$ cat src/rtl/dmem_access_unit_pkg.sv
`default_nettype none
// ============================================================================
// Module      : dmem_access_unit_pkg
// Description : Shared encodings and constants for the MEM-stage data-memory
//               access unit (FSM states, abort data, alignment helper).
// Revision    : 1.0 - initial release
// ============================================================================
package dmem_access_unit_pkg;

  // Access FSM states
  typedef enum logic [1:0] {
    DAU_IDLE = 2'd0,
    DAU_REQ  = 2'd1,
    DAU_DONE = 2'd2
  } dau_state_t;

  // Value handed back to the pipeline when a load is aborted
  localparam logic [31:0] c_ERR_DATA_DEFAULT = 32'hDEADBEEF;

  // Width of the bus-wait counter
  localparam int c_CNT_W = 8;

  // Word accesses only: the two low address bits must be zero
  function automatic logic is_aligned(input logic [1:0] i_lsb);
    return (i_lsb == 2'b00);
  endfunction

endpackage
`default_nettype wire

$ cat src/rtl/dmem_timeout_counter.sv
`default_nettype none
// ============================================================================
// Module      : dmem_timeout_counter
// Description : Counts cycles spent waiting for a bus acknowledge and flags
//               the last permitted cycle so the caller can abort.
// Revision    : 1.0 - initial release
// ============================================================================
module dmem_timeout_counter
  import dmem_access_unit_pkg::*;
#(
  parameter int TIMEOUT = 64
) (
  input  logic clk,
  input  logic rst,
  input  logic i_clear,
  input  logic i_enable,
  output logic o_expire
);

  localparam logic [c_CNT_W-1:0] c_LAST = c_CNT_W'(TIMEOUT - 1);

  logic [c_CNT_W-1:0] r_count;

  // Cleared on every new access, then advances once per waiting cycle;
  // saturates rather than wrapping
  always_ff @(posedge clk) begin
    if (rst) begin
      r_count <= '0;
    end else if (i_clear) begin
      r_count <= '0;
    end else if (i_enable && (r_count != {c_CNT_W{1'b1}})) begin
      r_count <= r_count + 1'b1;
    end
  end

  // Expiry is only meaningful while the caller is actually waiting
  assign o_expire = i_enable && (r_count == c_LAST);

endmodule
`default_nettype wire

$ cat src/rtl/dmem_access_unit.sv
`default_nettype none
// ============================================================================
// Module      : dmem_access_unit
// Description : Converts a one-cycle MEM-stage load/store into a req/ack
//               transaction on a slow data bus, stalling the pipeline until
//               completion and reporting misaligned or timed-out accesses.
// Revision    : 1.0 - initial release
// ============================================================================
module dmem_access_unit
  import dmem_access_unit_pkg::*;
#(
  parameter int                DATA_W   = 32,
  parameter int                ADDR_W   = 32,
  parameter int                TIMEOUT  = 64,
  parameter logic [DATA_W-1:0] ERR_DATA = c_ERR_DATA_DEFAULT
) (
  input  logic              clk,
  input  logic              rst,
  input  logic              DMEM_rena,
  input  logic              DMEM_wena,
  input  logic [ADDR_W-1:0] addr,
  input  logic [DATA_W-1:0] wdata,
  output logic [DATA_W-1:0] rdata,
  output logic              stall,
  output logic              bus_req,
  output logic              bus_we,
  output logic [ADDR_W-1:0] bus_addr,
  output logic [DATA_W-1:0] bus_wdata,
  input  logic              bus_ack,
  input  logic [DATA_W-1:0] bus_rdata,
  output logic              bus_err,
  output logic              misalign_err
);

  dau_state_t        r_state;
  dau_state_t        w_next;
  logic              w_any_req;
  logic              w_aligned;
  logic              w_start;
  logic              w_misalign;
  logic              w_ack_done;
  logic              w_abort;
  logic              w_expire;

  logic              r_bus_req;
  logic              r_bus_we;
  logic [ADDR_W-1:0] r_bus_addr;
  logic [DATA_W-1:0] r_bus_wdata;
  logic [DATA_W-1:0] r_rdata;
  logic              r_bus_err;
  logic              r_misalign;

  assign w_any_req = DMEM_rena | DMEM_wena;
  assign w_aligned = is_aligned(addr[1:0]);

  dmem_timeout_counter #(
    .TIMEOUT (TIMEOUT)
  ) u_timeout (
    .clk      (clk),
    .rst      (rst),
    .i_clear  (w_start),
    .i_enable (r_state == DAU_REQ),
    .o_expire (w_expire)
  );

  // State register
  always_ff @(posedge clk) begin
    if (rst) begin
      r_state <= DAU_IDLE;
    end else begin
      r_state <= w_next;
    end
  end

  // Next state and per-cycle events; ack beats a simultaneous expiry
  always_comb begin
    w_next     = r_state;
    w_start    = 1'b0;
    w_misalign = 1'b0;
    w_ack_done = 1'b0;
    w_abort    = 1'b0;
    case (r_state)
      DAU_IDLE: begin
        if (w_any_req) begin
          if (w_aligned) begin
            w_start = 1'b1;
            w_next  = DAU_REQ;
          end else begin
            w_misalign = 1'b1;
          end
        end
      end
      DAU_REQ: begin
        if (bus_ack) begin
          w_ack_done = 1'b1;
          w_next     = DAU_DONE;
        end else if (w_expire) begin
          w_abort = 1'b1;
          w_next  = DAU_DONE;
        end
      end
      DAU_DONE: w_next = DAU_IDLE;
      default:  w_next = DAU_IDLE;
    endcase
  end

  // Bus register bank, load result and error pulses
  always_ff @(posedge clk) begin
    if (rst) begin
      r_bus_req   <= 1'b0;
      r_bus_we    <= 1'b0;
      r_bus_addr  <= '0;
      r_bus_wdata <= '0;
      r_rdata     <= '0;
      r_bus_err   <= 1'b0;
      r_misalign  <= 1'b0;
    end else begin
      r_bus_err  <= w_abort;
      r_misalign <= w_misalign;
      if (w_start) begin
        r_bus_req   <= 1'b1;
        r_bus_we    <= DMEM_wena;  // write wins if both enables are high
        r_bus_addr  <= {addr[ADDR_W-1:2], 2'b00};
        r_bus_wdata <= wdata;
      end
      if (w_ack_done || w_abort) begin
        r_bus_req <= 1'b0;
      end
      if (w_ack_done && !r_bus_we) begin
        r_rdata <= bus_rdata;
      end
      if (w_abort && !r_bus_we) begin
        r_rdata <= ERR_DATA;
      end
    end
  end

  // Stall covers the request cycle and every waiting cycle, never DONE
  assign stall = !rst && (((r_state == DAU_IDLE) && w_any_req && w_aligned) ||
                          (r_state == DAU_REQ));

  assign bus_req      = r_bus_req;
  assign bus_we       = r_bus_we;
  assign bus_addr     = r_bus_addr;
  assign bus_wdata    = r_bus_wdata;
  assign rdata        = r_rdata;
  assign bus_err      = r_bus_err;
  assign misalign_err = r_misalign;

endmodule
`default_nettype wire

$ cat config.mk
export PLATFORM = ihp-sg13g2
export DESIGN_NAME = dmem_access_unit
export DESIGN_NICKNAME = d
export VERILOG_FILES = /design/src/rtl/dmem_access_unit_pkg.sv /design/src/rtl/dmem_timeout_counter.sv /design/src/rtl/dmem_access_unit.sv
export SDC_FILE = /design/constraint.sdc
export NUM_CORES = 1
export LEC_CHECK = 0
export ABC_AREA = 1
export BUFFER_PORTS_ARGS = -buffer_cell sg13g2_buf_2
export CAP_MARGIN = 30
export CORE_MARGIN = 20
export CORE_UTILIZATION = 40
export CTS_CLUSTER_SIZE = 7
export DETAILED_ROUTE_END_ITERATION = 7
export PLACE_DENSITY = 0.69
export SETUP_SLACK_MARGIN = 0.5
export SLEW_MARGIN = 0
export SYNTH_ARGS = -nofsm -noshare
export SYNTH_HDL_FRONTEND = slang
export SYNTH_HIERARCHICAL = 1
export SYNTH_SLANG_ARGS = --single-unit
$ cat constraint.sdc
create_clock -name clk -period 1.6 [get_ports clk]
set_input_delay 0.16 -clock clk [delete_from_list [all_inputs] [get_ports clk]]
set_output_delay 0.16 -clock clk [all_outputs]
set_load 0.005 [all_outputs]
Word level (Yosys, flattened, before mapping) --
Index checks and enable logic that the tools add are counted.
Storage, ports and cells: register bits 108, input bits 101, output and inout bits 101, logic and storage cells 55
Cells by class: add/subtract/negate cells 1, equality and inequality tests 6, multiplexer cells 16, bitwise gates (word level) 3, reduce and logical (&&, ||, !) cells 19
Operator list (number):
- $mux W32 | 2
- $mux W1 | 9
- $add A8 B1 Y8 const B | 1
- $eq A8 B6 Y1 const B | 1
- $mux W2 | 4
- $ne A8 B8 Y1 const B | 1
- $logic_and A1 B1 Y1 | 7
- $reduce_or A2 Y1 | 3
- $logic_not A2 Y1 | 2
- $ne A2 B2 Y1 const B | 2
- $pmux W2 S2 | 1
- $ne A3 B3 Y1 const B | 1
- $reduce_and A3 Y1 | 1
- $reduce_or A3 Y1 | 1
- $eq A2 B1 Y1 const B | 1
- $logic_not A1 Y1 | 2
- $logic_or A1 B1 Y1 | 2
- $not A1 Y1 | 2
- $reduce_bool A2 Y1 | 1
- $or A1 B1 Y1 | 1

Longest topological paths before layout --
Gate-level depths: netlist of run 1.
depth after elaboration 7, depth in mapped cells 17, depth with buffers taken out 12

Cells and area by module --
The synthesis of run 1 kept the hierarchy.
By module, submodules not included:
- dmem_access_unit | times used 1, cells an instance 504, area each 8803.5 sq um
- dmem_timeout_counter | times used 1, cells an instance 58, area each 832.8 sq um

Worst setup path before layout of run 1 --
Ideal clock, no wire load.
path type reg-to-reg, start point reg r_state[0], end point reg r_rdata[16], in the netlist rdata[16], data arrival time 1.559 ns, required time 1.481 ns, setup slack -0.078 ns, stages on the path, launching flop included 16, cells stage by stage dfrbpq_1 inv_1 nor2_2 buf_4 buf_4 buf_1 inv_1 nor2_1 inv_1 nor3_1 nor2_1 nor3_2 buf_8 nor2b_2 nor2_2 nor2b_2
Between the ends: cells in the longest elaborated chain, start to end 7, elaborated cells on any way between the ends 10, those cells by class eq/ne (1); mux (5); reduce/logical (4)
Ends and longest elaborated chain:
- start, declared | RTL line dmem_access_unit.sv:35 | dau_state_t r_state;
- start signal, assigned | RTL line dmem_access_unit.sv:71 | r_state <= w_next;
- $eq A2 B1 Y1 (*) | RTL line dmem_access_unit.sv:62 | .i_enable (r_state == DAU_REQ),
- $logic_and A1 B1 Y1 (*) | RTL line dmem_timeout_counter.sv:37 | assign o_expire = i_enable && (r_count == c_LAST);
- named net w_expire | RTL line dmem_access_unit.sv:43 | logic w_expire;
- $mux W1 (*) | RTL line dmem_access_unit.sv:97 | end else if (w_expire) begin
- $mux W1 (*) | RTL line dmem_access_unit.sv:94 | if (bus_ack) begin
- $mux W1 (*) | RTL line dmem_access_unit.sv:82 | case (r_state)
- $logic_and A1 B1 Y1 (*) | RTL line dmem_access_unit.sv:132 | if (w_abort && !r_bus_we) begin
- $mux W32 or $reduce_bool A2 Y1 (tied branches)
- end signal, assigned | RTL line dmem_access_unit.sv:130 | r_rdata <= bus_rdata;
- end, declared | RTL line dmem_access_unit.sv:49 | logic [DATA_W-1:0] r_rdata;
The timed path passes the listed nets; every way through them passes the cells marked *. A chain may end at the register's enable or synchronous reset.

Worst setup path after layout of run 1 --
start point reg u_timeout.r_count[1], end point reg u_timeout.r_count[4]
Between the ends: cells in the longest elaborated chain, start to end 2, elaborated cells on any way between the ends 3, those cells by class add/sub (1); eq/ne (1); reduce/logical (1)
Ends and longest elaborated chain:
- start, declared | RTL line dmem_timeout_counter.sv:22 | logic [c_CNT_W-1:0] r_count;
- start signal, assigned | RTL line dmem_timeout_counter.sv:32 | r_count <= r_count + 1'b1;
- parallel branches: the longest is 2 deep, another holds $add A8 B1 Y8
Several ways; the timed one is not identified.

==> out/metrics.yaml, run 1 <==
route:
  wire_per_inst_um: 23.0
  viasPerCell: 4.76
  drt_wl_total_um: 22100
  vias: 4573
  ant_nets: 0
  drt_pre_antenna_iters: 4
  drt_drc_violations_left: 0
  drtIter0Drc: 135
pwr:
  leakagePower_nw: 694
  vdd_drop_max_mv: 13.5
  clockPowerShare: 0.348
  seqPwrFrac: 0.569
  power_density_mw_per_mm2: 492
  internal-power_mw: 5.68
  p_switching_mw: 1.11
  switching_share: 0.163
  power_frac_comb: 0.083
worst_setup_path:
  regToRegStartpoint: "u_timeout/r_count[1]"
  critPathMaxFanout: 2
  cp.required_ns: 1.78
  crit_top_cell: "buf_2"
  crit_path_end_kind: "register"
  startpoint_type: "register"
  cp_slowest_cell: "dfrbpq_2"
  startpoint: "u_timeout/r_count[1]"
  cpPeakStageDelay_ns: 0.18
  critPathKind: "reg2reg"
  path_cells: "nand3_1 -> buf_1 -> buf_2 -> buf_1 -> buf_1 -> buf_2 -> buf_2 -> buf_2 -> buf_1 -> buf_2 -> nor2_2 -> xnor2_1 -> nand3_1 -> a21oi_1"
  cp.arrival_ns: 1.54
yosys:
  netlist_area_mm2: 0.00964
  synth_comb_area_leader: "simple AND/OR/NAND/NOR gates"
  avgSynthCellArea_um2: 17.1
  synth_compound_area_frac: 0.0166
  synthMuxAreaShare: 0
  yosysSeqAreaShare: 0.549
  yosys.area_share.xor_xnor: 0.00753
  synth_seq_cells: 108
  postSynthCellCount: 562
  synth_cell_types: 28
  yosysWarnings: 4
  yosys.area_share.simple: 0.354
sta:
  rsz0062_at_grt: "true"
  tns_ns: 0
  period_needed_ns: 1.36
  slew_headroom: 0.908
  setup_viol: 0
  worstMarginPinSlew_ns: 0.231
  fmax_mhz: 733
  post-route-period-util: 0.853
  drv_fanout: 1
  report.final.slew_viol_count: 0
  fin_worst_skew_ns: 0.0116
  hold_viol: 0
layout:
  fin_nets: 1049
  drive_above_1_share: 0.410
  final_cell_area_mm2: 0.0138
  synthToLayoutAreaGrowth_pct: 43.0
  final_common_cell: "buf_2"
  diodes: 0
  layout_common_cells: "buf_2 (222), tiehi (108), dfrbpq_1 (103)"
floorplan:
  io_pins: 202
  dieArea_mm2: 0.0381
  num_rows: 40
  die_h_um: 195
  num_tap_cells: 0
  core_area_mm2: 0.0234
  initial_core_util: 0.411
  die_w_um: 195
min_path:
  min_from: "bus_rdata[17]"
  worstHoldPathType: "in2reg"
cts:
  cts.sinks: 108
  cts_inserted_buffers: 17
  clockBufferDepth: 2
  cts_tree: "built"
  htree_levels: 4
  cts.reportedPaths.clkPinSlew_ns: 0.03
  cts_root_buf: "buf_8"
  clk_latency_ns: 0.30
global_route:
  overflow: 0
  grt_max_degree: 17
  grt_pass1_wl_um: 33300
  grt_antenna_before_repair: 0
  grt_usage: 0.0772
  grt_pass1_vias: 4942
status:
  violations: "max-fanout violations"
  status: "finished with violations"
place:
  dp_hpwl_um: 17500
  io_buffers: 199
  placed_area_mm2: 0.0122
  gp_congestion: 0.612
flow_run:
  drv_cap: 0
[what timing repair did]
action                                 CTS  global route
setup buffers                           27             7
endpoints found under the hold margin    0             6
gates cloned                             0             0
hold buffers                             0             6
setup endpoints to repair              100           105
resized for setup                       50            48
pin swaps                               17             8
[metrics by stage]
step                      total power, mW  cells  worst slack [ns]  utilization  hold WS (ns)
after floorplan                      4.18    669             0.217            -         0.220
after global placement               4.39    889             0.171        0.518         0.281
after detailed placement             4.39    889             0.149        0.518         0.291
after CTS                            6.80    948             0.325        0.571       0.00157
after global routing                 7.02    961             0.119        0.588       0.00355
final                                6.78    961             0.236        0.588        0.0401
[power by group through the flow]
stage	clock (mW)	sequential, mW	combinational [mW]
2_1_floorplan	0	3.88	0.294
3_3_place_gp	0	3.89	0.496
3_5_place_dp	0	3.89	0.500
4_1_cts	2.42	3.86	0.519
5_1_grt	2.53	3.87	0.623
6_report	2.36	3.86	0.564
[final cells by class]
cell class                 count  area, um^2
clock buffer                  28         829
clock inverter                 4        21.8
fill                        1293        9660
inverter                      17         131
multi-input combinational    397        3750
sequential                   108        5300
tie                          110         798
timing repair buffer         297        2940
[cells in the mapped netlist, drive strengths merged]
cell type | instances | area [um^2]
nand3 | 39 | 354
nand2b | 1 | 9.07
nor2b | 48 | 508
nand3b | 1 | 12.7
nand4 | 1 | 10.9
inv | 17 | 116
xor2 | 1 | 14.5
tiehi | 2 | 14.5
nor3 | 66 | 715
xnor2 | 4 | 58.1
a21oi | 16 | 145
nor4 | 1 | 10.9
buf | 37 | 566
nor2 | 166 | 1400
a221oi | 1 | 14.5
nand2 | 52 | 388
tielo | 1 | 7.26
dfrbpq | 108 | 5290
[critical path: cells and delay by family (launching register included)]
family	cells	cell delay, ns
AOI/OAI and AO/OA	1	0.08
xor gates and xnor gates	1	0.09
DFF	1	0.18
and+or+nand+nor	3	0.25
buffers and inverters	9	0.65
[path summary, 6_finish.rpt]
check	to	slack (ns)	depth (start not counted)
setup / recovery	u_timeout/r_count[4]	0.24	14
hold / removal	rdata[17]	0.04	3
setup reg to reg	u_timeout/r_count[4]	0.24	14
hold reg to reg	bus_req	0.30	2
[routing by layer]
| layer | global-route usage | vias up | wire (um) |
|---|---|---|---|
| Metal5 | 0 | - | 0 |
| Metal4 | 0.00116 | 0 | 274 |
| Metal3 | 0.137 | 48 | 10800 |
| Metal2 | 0.174 | 1962 | 11100 |
| Metal1 | - | 2563 | - |
[flip-flops by register name, indices dropped and copies added, names as in the netlist]
register           count
bus_addr              30
bus_err                1
bus_wdata             32
u_timeout/r_count      8
bus_req                1
rdata                 32
r_state                2
misalign_err           1
bus_we                 1
[cell families after synthesis]
logic type / count (synthesis)
and+or+nand+nor: 375
xor gates and xnor gates: 5
other: 3
AOI/OAI and AO/OA: 17
DFF: 108
buffers and inverters: 54
Power figures use the tool's default switching activity.
==> run 2, diff against run 1 <==
PLACE_DENSITY = 0.71   (was 0.69)
SYNTH_HIERARCHICAL = not set   (was 1)
==> out/metrics.yaml, run 2 <==
floorplan:
  die_w_um: 186  # was 195 um
  core_area_mm2: 0.0203  # was 0.0234 mm^2
  die_h_um: 186  # was 195 um
  dieArea_mm2: 0.0345  # was 0.0381 mm^2
  initial_core_util: 0.418  # was 0.411
  num_tap_cells: 0  # unchanged
  num_rows: 37  # was 40
  io_pins: 202  # unchanged
worst_setup_path:
  critPathKind: "reg2reg"  # unchanged
  crit_path_end_kind: "register"  # unchanged
  ff2ff_path_depth: 12  # was 14
  startpoint_type: "register"  # unchanged
  cp.arrival_ns: 1.39  # was 1.54 ns
  cpPeakStageDelay_ns: 0.18  # about the same
  critPathMaxFanout: 2  # unchanged
  cp.required_ns: 1.77  # was 1.78 ns
  reg2reg_slack_ns: 0.38  # was 0.24 ns
  path_cells: "nor3_2 -> and2_1 -> buf_1 -> buf_1 -> buf_1 -> buf_1 -> buf_1 -> buf_1 -> buf_1 -> buf_1 -> nand3_1 -> o21ai_1"  # was nand3_1 -> buf_1 -> buf_2 -> buf_1 -> buf_1 -> buf_2 -> buf_2 -> buf_2 -> buf_1 -> buf_2 -> nor2_2 -> xnor2_1 -> nand3_1 -> a21oi_1
  regToRegStartpoint: "r_state[1]"  # was u_timeout/r_count[1]
  crit_top_cell: "buf_1"  # was buf_2
  r2r_end: "bus_we"  # was u_timeout/r_count[4]
  cp_slowest_cell: "dfrbpq_1"  # was dfrbpq_2
sta:
  tns_ns: 0  # unchanged
  setup_viol: 0  # unchanged
  fmax_mhz: 821  # was 733 MHz
  worstMarginPinSlew_ns: 0.247  # was 0.231 ns
  slew_headroom: 0.901  # was 0.908
  post-route-period-util: 0.762  # was 0.853
  report.final.slew_viol_count: 0  # unchanged
  fin_worst_skew_ns: 0.0147  # was 0.0116 ns
  hold_viol: 0  # unchanged
  whs_ns: 0.0307  # was 0.0401 ns
  period_needed_ns: 1.22  # was 1.36 ns
  rsz0062_at_grt: "true"  # unchanged
  drv_fanout: 1  # unchanged
layout:
  synthToLayoutAreaGrowth_pct: 49.4  # was 43.0%
  fin_nets: 969  # was 1049
  final_common_cell: "buf_2"  # unchanged
  diodes: 0  # unchanged
  multi_input_area_mm2: 0.00262  # was 0.00375 mm^2
  instances_no_fill: 870  # was 961
  seq_area_mm2: 0.00529  # was 0.00530 mm^2
  layout_common_cells: "buf_2 (217), tiehi (108), dfrbpq_1 (107)"  # was buf_2 (222), tiehi (108), dfrbpq_1 (103)
  fin_util: 0.624  # was 0.588
  fillers: 1049  # was 1293
  drive_above_1_share: 0.334  # was 0.410
cts:
  clk_latency_ns: 0.30  # about the same
  cts_inserted_buffers: 17  # unchanged
  clockBufferDepth: 2  # unchanged
  cts.sinks: 108  # unchanged
  cts_root_buf: "buf_8"  # unchanged
  cts_tree: "built"  # unchanged
  htree_levels: 4  # unchanged
  cts.reportedPaths.clkPinSlew_ns: 0.03  # about the same
global_route:
  grt_usage: 0.0751  # was 0.0772
  overflow: 0  # unchanged
  grt_pass1_wl_um: 29200  # was 33300 um
  grt_antenna_before_repair: 0  # unchanged
  grt_pass1_vias: 4347  # was 4942
  grt_max_degree: 17  # unchanged
yosys:
  postSynthCellCount: 499  # was 562
  netlist_area_mm2: 0.00850  # was 0.00964 mm^2
  netlist.area_leader.share: 0.623  # was 0.549
  synth_ff_type: "dfrbpq_1"  # unchanged
  yosysMostFrequentCell: "dfrbpq_1"  # was nor2_1
  avgSynthCellArea_um2: 17.0  # was 17.1 um^2
  synth_cell_types: 24  # was 28
  yosysTopAreaCell: "dfrbpq_1"  # unchanged
  ys_top_cells_by_area: "dfrbpq_1 (62%), o21ai_1 (9.5%), nand2_1 (6.6%)"  # was dfrbpq_1 (55%), nor2_1 (8.4%), nor2_2 (6.1%)
  yosysSeqAreaShare: 0.623  # was 0.549
  synth_seq_cells: 108  # unchanged
  yosysWarnings: 1  # was 4
  synth_commonest_cells: "dfrbpq_1 (108), o21ai_1 (89), nand2_1 (77)"  # was nor2_1 (112), dfrbpq_1 (108), nor2_2 (54)
place:
  dp_hpwl_um: 16200  # was 17500 um
  gp_congestion: 0.569  # was 0.612
  io_buffers: 199  # unchanged
  place_inst: 818  # was 889
pwr:
  finalPower_mw: 6.54  # was 6.78 mW
  leakagePower_nw: 569  # was 694 nW
  vdd_drop_max_mv: 8.91  # was 13.5 mV
  power_density_mw_per_mm2: 515  # was 492 mW/mm^2
min_path:
  min_path_cells: 3  # unchanged
  min_from: "addr[27]"  # was bus_rdata[17]
  whs_endpoint: "bus_addr[27]"  # was rdata[17]
  worstHoldPathType: "in2reg"  # unchanged
route:
  drt_wl_total_um: 20200  # was 22100 um
  drt_drc_violations_left: 0  # unchanged
  vias: 4205  # was 4573
  viasPerCell: 4.83  # was 4.76
  dr_wl_metal4_um: 286  # was 274 um
  metal3RoutedLength_um: 9410  # was 10800 um
  drtIter0Drc: 133  # was 135
  ant_nets: 0  # unchanged
  wire_per_inst_um: 23.2  # was 23.0 um
  wl_metal2_um: 10500  # was 11100 um
  drt_pre_antenna_iters: 4  # unchanged
flow_run:
  drv_cap: 0  # unchanged
status:
  status: "finished with violations"  # unchanged
  violations: "max-fanout violations"  # unchanged
-- run 2: worst max-delay path by stage --
stage,startpoint,to,slack (ns),cells after the start
after detailed placement,bus_ack,rdata[27],0.17,10
after global placement,u_timeout.r_count[2],rdata[30],0.24,5
after CTS,r_state[0],stall,0.38,6
final,r_state[1],bus_we,0.38,12
after global routing,r_state[1],bus_we,0.33,12
after floorplan,u_timeout.r_count[2],rdata[10],0.60,6
-- run 2: timing repair --
action,4_1_cts,5_1_grt
pin swaps,6,19
gates resized for setup,26,61
setup buffers,17,11
cloned,0,0
setup endpoints to repair,87,79
hold buffers,0,3
endpoints found under the hold margin,0,3
-- run 2: cell families (layout without fill, tap and decap cells) --
family | count (synthesis) | count (layout) | synth area share
buffers and inverters | 105 | 368 | 0.0854
other | 2 | 110 | 0.00171
and+or+nand+nor | 133 | 133 | 0.127
AOI/OAI and AO/OA | 148 | 148 | 0.158
DFF | 108 | 108 | 0.623
xor gates and xnor gates | 3 | 3 | 0.00512
-- run 2: per-stage QoR --
step | cell area (um^2) | setup WS, ns
after floorplan | 9280 | 0.598
final | 12700 | 0.381
after CTS | 12100 | 0.385
after detailed placement | 11100 | 0.175
after global routing | 12700 | 0.325
after global placement | 11100 | 0.242
-- run 2: layout make-up --
class	count	area share
clock buffer	17	0.0590
clock inverter	4	0.00171
inverter	75	0.0326
multi-input combinational	284	0.206
sequential	108	0.417
tie	110	0.0629
timing repair buffer	272	0.221
-- run 2: report_power, final --
| group | total (mW) | switching [mW] | internal [mW] |
|---|---|---|---|
| clock network | 2.25 | 0.749 | 1.50 |
| registers | 3.84 | 0.0382 | 3.80 |
| logic | 0.453 | 0.224 | 0.229 |
-- run 2: worst max-delay path: cells and delay by family, from the launching register on --
kind / cells / cell delay [ns]
buf+inv: 8 / 0.53
simple gates: 3 / 0.31
compound gates: 1 / 0.06
flops: 1 / 0.18
-- run 2: routing by layer --
layer,share of wire,track usage
Metal2,0.52,0.177
Metal3,0.47,0.129
Metal4,0.014,0
Metal5,0,0
==> run 3, diff against run 2 <==
clock period = 1 ns   (was 1.6 ns; I/O delays follow)
==> out/metrics.yaml, run 3 (synthesis gave the netlist of run 2 again) <==
route:
  drt_pre_antenna_iters: 5  # was 4
  wl_metal2_um: 16100  # was 10500 um
  viasPerCell: 5.04  # was 4.83
  highest_layer: "Metal4"  # unchanged
  dr_wl_metal4_um: 1400  # was 286 um
  drt_drc_violations_left: 0  # unchanged
  vias: 5470  # was 4205
  drtIter0Drc: 394  # was 133
  ant_nets: 0  # unchanged
  wire_per_inst_um: 26.1  # was 23.2 um
  drt_wl_total_um: 28400  # was 20200 um
  metal3RoutedLength_um: 10800  # was 9410 um
floorplan:
  initial_core_util: 0.418  # unchanged
  dieArea_mm2: 0.0345  # unchanged
  io_pins: 202  # unchanged
  die_h_um: 186  # unchanged
  die_w_um: 186  # unchanged
  num_rows: 37  # unchanged
  num_tap_cells: 0  # unchanged
  core_area_mm2: 0.0203  # unchanged
pwr:
  vdd_drop_max_mv: 27.0  # was 8.91 mV
  power_density_mw_per_mm2: 685  # was 515 mW/mm^2
  leakagePower_nw: 439  # was 569 nW
global_route:
  grt_antenna_before_repair: 0  # unchanged
  overflow: 0  # unchanged
  grt_pass1_vias: 5241  # was 4347
  grt_max_degree: 17  # unchanged
  grt_usage: 0.0930  # was 0.0751
  grt_pass1_wl_um: 36200  # was 29200 um
worst_setup_path:
  critPathKind: "reg2reg"  # unchanged
  cp.arrival_ns: 1.36  # was 1.39 ns
  startpoint: "r_state[1]"  # unchanged
  cp_slowest_cell: "dfrbpq_2"  # was dfrbpq_1
  path_cells: "buf_1 -> inv_2 -> nand2_2 -> buf_1 -> nor3_2 -> buf_8 -> buf_2 -> buf_8 -> nand2b_1 -> o21ai_1 -> a21oi_2"  # was nor3_2 -> and2_1 -> buf_1 -> buf_1 -> buf_1 -> buf_1 -> buf_1 -> buf_1 -> buf_1 -> buf_1 -> nand3_1 -> o21ai_1
  regToRegStartpoint: "r_state[1]"  # unchanged
  cpPeakStageDelay_ns: 0.19  # was 0.18 ns
  critPathMaxFanout: 7  # was 2
  cp.required_ns: 1.17  # was 1.77 ns
  startpoint_type: "register"  # unchanged
  crit_path_end_kind: "register"  # unchanged
  critPathTopFamily: "buffers and inverters"  # unchanged
  critical_path_buf_inv_count: 6  # was 8
sta:
  hold_viol: 0  # unchanged
  post-route-period-util: 1.19  # was 0.762
  fin_worst_skew_ns: 0.00746  # was 0.0147 ns
  report.final.slew_viol_count: 0  # unchanged
  fmax_mhz: 843  # was 821 MHz
  period_needed_ns: 1.19  # was 1.22 ns
  worstMarginPinSlew_ns: 0.248  # was 0.247 ns
  setup_ws_ns: -0.187  # was 0.381 ns
  tns_ns: -9.40  # was 0 ns
  slew_headroom: 0.901  # about the same
  rsz0062_at_grt: "true"  # unchanged
  setup_viol: 107  # was 0
  drv_fanout: 1  # unchanged
layout:
  diodes: 0  # unchanged
  synthToLayoutAreaGrowth_pct: 95.5  # was 49.4%
  drive_above_1_share: 0.421  # was 0.334
  layout_common_cells: "buf_2 (188), buf_1 (154), tiehi (108)"  # was buf_2 (217), tiehi (108), dfrbpq_1 (107)
  fin_nets: 1174  # was 969
  final_common_cell: "buf_2"  # unchanged
  final_cell_area_mm2: 0.0166  # was 0.0127 mm^2
min_path:
  min_from: "addr[19]"  # was addr[27]
  worstHoldPathType: "in2reg"  # unchanged
status:
  violations: "max-fanout violations, negative setup slack"  # was max-fanout violations
  status: "finished with violations"  # unchanged
place:
  gp_congestion: 0.571  # was 0.569
  placed_area_mm2: 0.0116  # was 0.0111 mm^2
  io_buffers: 199  # unchanged
  place_ws_ns: -0.158  # was 0.175 ns
  dp_hpwl_um: 16100  # was 16200 um
cts:
  cts_tree: "built"  # unchanged
  clk_latency_ns: 0.30  # about the same
  clockBufferDepth: 2  # unchanged
  cts_inserted_buffers: 17  # unchanged
  htree_levels: 4  # unchanged
  cts.sinks: 108  # unchanged
  cts.reportedPaths.clkPinSlew_ns: 0.03  # about the same
  cts_root_buf: "buf_8"  # unchanged
flow_run:
  drv_cap: 0  # unchanged
[run 3: cell types whose count changed in the layout (fill, tap and decap cells not counted), sizes merged]
cell and change:
buf +151, dlygate4sd3 +65
[run 3: final timing paths]
kind              slack, ns            end  cells after the start
setup / recovery      -0.19       rdata[9]                     11
hold / removal        0.004   bus_addr[19]                      3
setup reg to reg      -0.19       rdata[9]                     11
hold reg to reg        0.29  bus_wdata[27]                      2
[run 3: stage by stage]
stage	power (mW)	std cells	hold WS (ns)	util
3_5_place_dp	6.87	839	0.275	0.569
5_1_grt	11.7	1086	0.0127	0.816
6_report	11.4	1086	0.00379	0.816
2_1_floorplan	6.55	607	0.203	-
4_1_cts	11.1	1033	0.00525	0.747
3_3_place_gp	6.85	837	0.274	0.568
[run 3: cell type report]
cell class                 count  area (um^2)
clock inverter                 4         21.8
timing repair buffer         477         6200
inverter                      75          434
multi-input combinational    284         2920
tie                          110          798
sequential                   108         5400
clock buffer                  28          829
fill                         660         3730
[run 3: layer usage]
metal,vias to the layer above,global-route usage
Metal4,0,0
Metal3,216,0.130
Metal5,-,0
Metal1,2727,-
Metal2,2527,0.256
[run 3: worst reg2reg max path, stage by stage (launching register included)]
cell	delay [ns]
dfrbpq_2	0.19
buf_1	0.07
inv_2	0.03
nand2_2	0.05
buf_1	0.08
nor3_2	0.10
buf_8	0.13
buf_2	0.10
buf_8	0.08
nand2b_1	0.07
o21ai_1	0.08
a21oi_2	0.08
[run 3: power by group]
part | internal (mW) | switching [mW]
sequential | 6.11 | 0.0758
clock | 2.53 | 1.30
combinational | 0.815 | 0.546
total | 9.46 | 1.92
[run 3: repair_timing]
action,in CTS,in global routing
pin swaps,31,31
resized for setup,155,112
setup buffers,94,53
hold buffers,68,0
setup endpoints to repair,207,207
hold endpoints to repair,68,0
